`config.mk`:
```
export PLATFORM = ihp-sg13g2
export DESIGN_NAME = arb_resp_router
export DESIGN_NICKNAME = d
export VERILOG_FILES = /design/src/rtl/arb_resp_router.sv
export SDC_FILE = /design/constraint.sdc
export NUM_CORES = 1
export LEC_CHECK = 0
export ABC_CLOCK_PERIOD_IN_PS = 1100
export CORE_AREA = 17 17 80 83
export DETAILED_ROUTE_END_ITERATION = 10
export DIE_AREA = 0 0 97 100
export DONT_BUFFER_PORTS = 1
export GPL_TIMING_DRIVEN = 0
export PLACE_DENSITY_LB_ADDON = 0.1
export SETUP_SLACK_MARGIN = 0.3
export SKIP_LAST_GASP = 1
export SLEW_MARGIN = 20
export SYNTH_ARGS = -nofsm -noshare
export SYNTH_HDL_FRONTEND = slang
export SYNTH_SLANG_ARGS = --single-unit
```
`constraint.sdc`:
```
create_clock -name clk -period 1.1 [get_ports clk]
set_clock_uncertainty 0.15 [all_clocks]
set_input_delay 0.055 -clock clk [delete_from_list [all_inputs] [get_ports clk]]
set_output_delay 0.055 -clock clk [all_outputs]
set_load 0.05 [all_outputs]
```
`src/rtl/arb_resp_router.sv`:
```
// arb_resp_router: in-order grant tag FIFO steering shared responses back to requesters; ARB_RESP_ROUTER_BYPASS_EN enables empty-FIFO bypass
module arb_resp_router #(
  parameter int N     = 2,
  parameter int W     = 64,
  parameter int DEPTH = 4
) (
  input  logic                       clk,
  input  logic                       rstn,
  input  logic [N-1:0]               gnt,
  input  logic                       issue_fire,
  input  logic                       issue_last,
  output logic                       full,
  output logic [$clog2(DEPTH+1)-1:0] pending,
  input  logic                       rsp_valid,
  output logic                       rsp_ready,
  input  logic [W-1:0]               rsp_data,
  input  logic                       rsp_last,
  output logic [N-1:0]               out_valid,
  input  logic [N-1:0]               out_ready,
  output logic [W-1:0]               out_data,
  output logic                       out_last,
  output logic                       err
);
  localparam int IW = $clog2(N);
  localparam int PW = $clog2(DEPTH);
  localparam int CW = $clog2(DEPTH+1);
  logic [IW-1:0] mem [DEPTH];
  logic [PW-1:0] wr, rd;
  logic [CW-1:0] count, count_nxt;
  logic [IW-1:0] gidx, head;
  logic          push_req, push_ok, byp, hv, pop, err_set, nonempty;
  always_comb begin
    gidx = '0;
    for (int i = N-1; i >= 0; i--) gidx = gnt[i] ? IW'(i) : gidx;
  end
  assign push_req = issue_fire & issue_last;
  assign push_ok  = push_req & (|gnt) & ~full;
  assign nonempty = count != '0;
`ifdef ARB_RESP_ROUTER_BYPASS_EN
  assign byp = push_ok & ~nonempty;
`else
  assign byp = 1'b0;
`endif
  assign hv        = nonempty | byp;
  assign head      = nonempty ? mem[rd] : gidx;
  assign out_valid = (rsp_valid & hv) ? ({{(N-1){1'b0}}, 1'b1} << head) : '0;
  assign rsp_ready = hv & out_ready[head];
  assign out_data  = rsp_data;
  assign out_last  = rsp_last;
  assign pending   = count;
  assign pop       = rsp_valid & rsp_ready & rsp_last;
  assign err_set   = (push_req & (full | ~(|gnt))) | (rsp_valid & ~hv);
  assign count_nxt = count + CW'(push_ok) - CW'(pop);
  // a bypassed entry is still written so both pointers advance together
  always_ff @(posedge clk) if (push_ok) mem[wr] <= gidx;
  always_ff @(posedge clk or negedge rstn) begin
    if (!rstn) begin
      wr    <= '0;
      rd    <= '0;
      count <= '0;
      full  <= 1'b0;
      err   <= 1'b0;
    end else begin
      wr    <= wr + PW'(push_ok);
      rd    <= rd + PW'(pop);
      count <= count_nxt;
      full  <= count_nxt == CW'(DEPTH);
      err   <= err | err_set;
    end
  end
endmodule

```
==> metrics, run 1 <==
max-fanout violation count 0; Final min period 1.27 ns; gr ovfl total 0; drt wl/cell 34.5 um; CP startpoint kind flop; final wirelength roughly 5300 um; crit path launch rd[1]; pwr dens 1100 mW/mm^2; Reg2Reg Setup Slack -0.17 ns; Req. time, crit path 1.00 ns; maxcap violations 0; clock-pin slew on the worst setup and hold paths 0.08 ns; Layout area overhead 16.6%; post-place setup slack -0.207 ns; Fin. Hold Viols 8; antenna violations before repair 0; outcome complete, but fails checks; FF-to-FF path depth 5; Core Util, Final 52.9%; Tot GR Track Use 7.41%; Final setup viols 9; die height 100 um; design area 0.00200 mm^2; row cnt 16; worst slew pin tran 0.245 ns; routability cong. 0.811; clock latency on the worst-skew pair approximately 0.17 ns; Sink Count 13; Synth Register Bits 13; total power 2.20 mW; Setup crit end full; failing checks negative hold slack, negative setup slack; max-slew violation count 0; vias per cell 4.97; synthesized area per cell 13.2 um^2; Layout fillers 213; Max Freq slightly below 0.8 GHz; Yosys warning count 1; nets approximately 230; fin crit share 115%; dpl cells 133; Syn Inst Count 130; Critical Path AT 1.17 ns; maximum fanout along the worst path 4; Layout Cells excl Fill approximately 150; Core ar. 0.00377 mm^2; Unique masters post-synth 24; Netlist Area Pre-Place about 0.0017 mm^2; Worst Setup End Kind flop; vias in the first global route 902; DRC Markers 0; Worst R2R Start rd[1]; die area 0.00970 mm^2; Tap Cells 0; post-DP HPWL 4820 um; CTS buffer count 3; share of post-route cells with drive strength above 1 17.6%; reg2reg end full; WS Path Type flop to flop; clk buf depth 2; TritonCTS clock tree done; Setup TNS -1.14 ns; I/O pins 147; first-pass GRT wire length between 7000 and 8000 um; clk root buf buf_2; Cell Area, Placed between 0.0015 and 0.002 mm^2; Vias 760; HP Class input port to flop; hold_ws -0.0816 ns; Slew Limit Headroom about nine tenths; port buffer count 0; Iter 0 DRT Violations 37; Die X ~97 um; cell leakage power about 120 nW; Pre-Repair DR Iteration Count 3; H-tree Lvls 1; Post-CTS Hold Fix Bufs 4; RSZ-0062 raised after global routing yes; maximum VDD drop roughly 11000 uV; largest net degree at the start of global routing 10; ANT cells 0; starting density of the core 45.3%; Antenna Nets Post-Route 0; sequential area share after synthesis between 30% and 40%; Final WS setup -0.168 ns
[worst max-delay path: stages, from the launching register on]
cell,delay (ns)
dfrbpq_2,0.21
mux4_1,0.24
mux2_2,0.17
and3_2,0.16
mux2_2,0.18
o21ai_1,0.04
[logic make-up after synthesis]
family	synth area share [%]
flops	37.2
other cells	0.424
mux	8.80
buf+inv	29.1
simple gates	15.0
xor+xnor	6.79
compound gates	2.76
[sequential cells by signal, indices dropped and copies added, names as in the netlist]
name / cells
err: 1
pending: 3
rd: 2
mem: 4
wr: 2
full: 1
[synth_stat cells (all sizes together)]
master / number / area share, %
a21oi: 2 / 1.1
a22oi: 1 / 0.63
and2: 2 / 1.1
and3: 1 / 0.74
and4: 1 / 0.85
buf: 66 / 28
dfrbpq: 13 / 37
inv: 3 / 0.95
mux2: 6 / 6.6
mux4: 1 / 2.2
nand2: 3 / 1.3
nand3: 4 / 2.1
nand3b: 1 / 0.74
nand4: 2 / 1.3
nor2: 4 / 1.7
nor2b: 4 / 2.3
nor3: 4 / 2.1
o21ai: 2 / 1.1
or3: 1 / 0.74
tiehi: 1 / 0.42
xnor2: 8 / 6.8
[cell usage in the layout (no fill, tap or decap), drive strengths merged]
cell,n
and3,1
dlygate4sd3,3
xnor2,8
nor2,4
a21oi,2
or3,1
nand3b,1
nand3,4
o21ai,2
dlygate4sd2,1
nor2b,4
mux2,6
buf,81
dfrbpq,13
a22oi,1
and4,1
nand2,3
and2,2
nor3,4
nand4,2
mux4,1
inv,4
tiehi,4
[layer usage]
layer | global-route usage (%) | routed length [um] | vias to the layer above
Metal1 | - | - | 407
Metal2 | 14.4 | 1990 | 338
Metal3 | 15.0 | 3250 | 15
Metal4 | 0 | 44 | 0
Metal5 | 0 | 0 | -
[power breakdown]
part | internal, mW | total [mW] | switching (mW)
combinational | 0.336 | 0.845 | 0.509
sequential | 0.934 | 1.20 | 0.269
clock | 0.0577 | 0.153 | 0.0951
[worst min path at each step]
stage | from | to | slack, ns | cells after the start
2_1_floorplan | rstn | err | 0.002 | 0
3_3_place_gp | rstn | full | 0.006 | 0
3_5_place_dp | rstn | err | 0.007 | 0
4_1_cts | gnt[0] | mem[0] | -0.08 | 2
5_1_grt | gnt[0] | mem[0] | -0.08 | 2
6_report | gnt[0] | mem[0] | -0.08 | 2
[final cells by class]
| class | instances | area [um^2] | share of cell area, % |
|---|---|---|---|
| multi-input combinational | 47 | 621 | 31.1 |
| sequential | 13 | 646 | 32.4 |
| inverter | 3 | 16.3 | 0.818 |
| clock buffer | 3 | 27.2 | 1.36 |
| tie | 4 | 29.0 | 1.45 |
| buffer | 66 | 495 | 24.8 |
| timing repair buffer | 16 | 156 | 7.82 |
| clock inverter | 1 | 5.44 | 0.273 |
[what timing repair did]
item / 4_1_cts / 5_1_grt
resized for setup: 3 / 5
endpoints found under the hold margin: 19 / 7
setup endpoints to repair: 16 / 24
pin swaps: 4 / 5
setup buffers: 7 / 4
(Power assumes the default switching activity.)
==> run 2: changes to the inputs <==
ABC_CLOCK_PERIOD_IN_PS = not set   (was 1100)
CTS_BUF_LIST = sg13g2_buf_4 sg13g2_buf_8 sg13g2_buf_16   (was not set)
SKIP_LAST_GASP = not set   (was 1)
==> run 2 against run 1 <==
The flow still finishes with violations (negative hold slack, negative setup slack). Critical path depth stayed put. Final cell count is 2.0% higher. Fmax is 0.97% lower. Die area stayed put. Clock-buffer cell count stayed put. Global-route usage is 0.18 points higher. Design area is 2.1% higher. Critical path type unchanged. Largest cell class unchanged.
==> metrics, run 2 (synthesized netlist as in run 1, its figures left out) <==
HP Class input port to flop (unchanged); ANT cells 0 (unchanged); Max Freq 0.781 GHz (was 0.788 GHz); gr ovfl total 0 (unchanged); CP startpoint kind flop (unchanged); Layout area overhead 19.1% (was 16.6%); Vias 784 (was 760); H-tree Lvls 1 (unchanged); die area 0.00970 mm^2 (unchanged); Worst Setup End Kind flop (unchanged); Fin. Hold Viols 7 (was 8); final wirelength 5410 um (was 5280 um); Slew Limit Headroom 90.2% (unchanged); hold_ws -0.0760 ns (was -0.0816 ns); outcome complete, but fails checks (unchanged); Iter 0 DRT Violations 31 (was 37); post-DP HPWL 4820 um (unchanged); commonest non-fill, non-tap cell in the layout buf_1 (unchanged); Core Util, Final 54.0% (was 52.9%); row cnt 16 (unchanged); Final WS setup -0.181 ns (was -0.168 ns); clk buf depth 2 (unchanged); Antenna Nets Post-Route 0 (unchanged); CTS buffer count 3 (unchanged); clk root buf buf_4 (was buf_2); die height 100 um (unchanged); fin crit share 116% (was 115%); pwr dens 1110 mW/mm^2 (was 1100 mW/mm^2); vias per cell 5.03 (was 4.97); Final min period 1.28 ns (was 1.27 ns); Biggest register mem (unchanged); Layout fillers 210 (was 213); vias in the first global route 923 (was 902); max FFs per register 4 (unchanged); worst slew pin tran 0.245 ns (unchanged); clock-pin slew on the worst setup and hold paths 0.05 ns (was 0.08 ns); Post-CTS Hold Fix Bufs 4 (unchanged); total power 2.27 mW (was 2.20 mW); TritonCTS clock tree done (unchanged); Critical Path AT 1.18 ns (was 1.17 ns); port buffer count 0 (unchanged); Tap Cells 0 (unchanged); Tot GR Track Use 7.59% (was 7.41%); largest net degree at the start of global routing 10 (unchanged); routability cong. 0.811 (unchanged); WS Path Type flop to flop (unchanged); failing checks negative hold slack, negative setup slack (unchanged); DRC Markers 0 (unchanged); share of post-route cells with drive strength above 1 17.9% (was 17.6%); clock latency on the worst-skew pair 0.17 ns (about the same); I/O pins 147 (unchanged); Setup TNS -1.29 ns (was -1.14 ns); Final setup viols 9 (unchanged); drt wl/cell 34.7 um (was 34.5 um); maximum VDD drop 6930 uV (was 11100 uV); starting density of the core 45.3% (unchanged); Reg area 646 um^2 (unchanged); multi-input logic area 621 um^2 (unchanged); max-slew violation count 0 (unchanged); Sink Count 13 (unchanged); Pre-Repair DR Iteration Count 4 (was 3); antenna violations before repair 0 (unchanged); most frequent cells in the layout buf_1 (76), xnor2_1 (8), dfrbpq_1 (8), dfrbpq_2 (5) (was buf_1 (74), xnor2_1 (8), dfrbpq_1 (8), buf_2 (6), dfrbpq_2 (5)); max-fanout violation count 0 (unchanged); first-pass GRT wire length 7530 um (was 7360 um); Die X 97 um (unchanged); RSZ-0062 raised after global routing yes (unchanged); cell leakage power 122 nW (was 124 nW); maxcap violations 0 (unchanged); Core ar. 0.00377 mm^2 (unchanged); maximum fanout along the worst path 4 (unchanged); Req. time, crit path 0.99 ns (was 1.00 ns); nets 231 (was 228)
run 2: layer usage:
metal   share of wire, %  vias up  GRT usage [%]  routed length (um)
Metal1                 -      415              -                   -
Metal2                38      358           14.9                2030
Metal3                61       11           15.1                3310
Metal4               1.2        0          0.266                  63
Metal5                 0        -              0                   0
run 2: stage by stage:
stage	hold slack, ns	cells	setup slack (ns)	instance area (um^2)
final	-0.0760	156	-0.181	2040
after floorplan	0.00201	133	-0.122	1790
after CTS	-0.0699	150	-0.200	1980
after global placement	0.00644	133	-0.208	1790
after detailed placement	0.00676	133	-0.207	1790
after global routing	-0.0620	156	-0.263	2040
run 2: what timing repair did:
item | 4_1_cts | 5_1_grt
hold endpoints to repair | 18 | 7
pin swaps | 4 | 6
cloned | 0 | 0
setup buffers | 9 | 5
gates resized for setup | 3 | 5
endpoints found under the setup margin | 16 | 24
run 2: worst max-delay path: stages (launching register included):
cell and delay, ns:
dfrbpq_2 0.20, mux4_1 0.24, mux2_2 0.17, and3_2 0.16, mux2_2 0.18, o21ai_1 0.04
run 2: report_power, final:
| part | internal [mW] | switching [mW] | total (mW) |
|---|---|---|---|
| Sequential | 0.939 | 0.272 | 1.21 |
| Combinational | 0.342 | 0.512 | 0.854 |
| Clock | 0.103 | 0.0976 | 0.201 |
| Total | 1.38 | 0.882 | 2.27 |
run 2: area by class of cell:
type,instances,area share [%]
Sequential cell,13,31.7
Multi-Input combinational cell,47,30.5
Buffer,66,24.3
Timing Repair Buffer,19,8.90
Clock buffer,3,2.14
Tie cell,4,1.42
Inverter,3,0.801
Clock inverter,1,0.267
run 2: final timing paths:
| path | from | endpoint | slack (ns) | cells after the start |
|---|---|---|---|---|
| setup / recovery | rd[1] | full | -0.18 | 5 |
| hold / removal | gnt[0] | mem[0] | -0.08 | 2 |
| hold reg to reg | mem[3] | mem[3] | 0.17 | 1 |
| max in group asynchronous | rstn | rd[0] | 0.36 | 2 |
| setup reg to reg | rd[1] | full | -0.18 | 5 |
| min in group asynchronous | rstn | wr[1] | 0.23 | 1 |
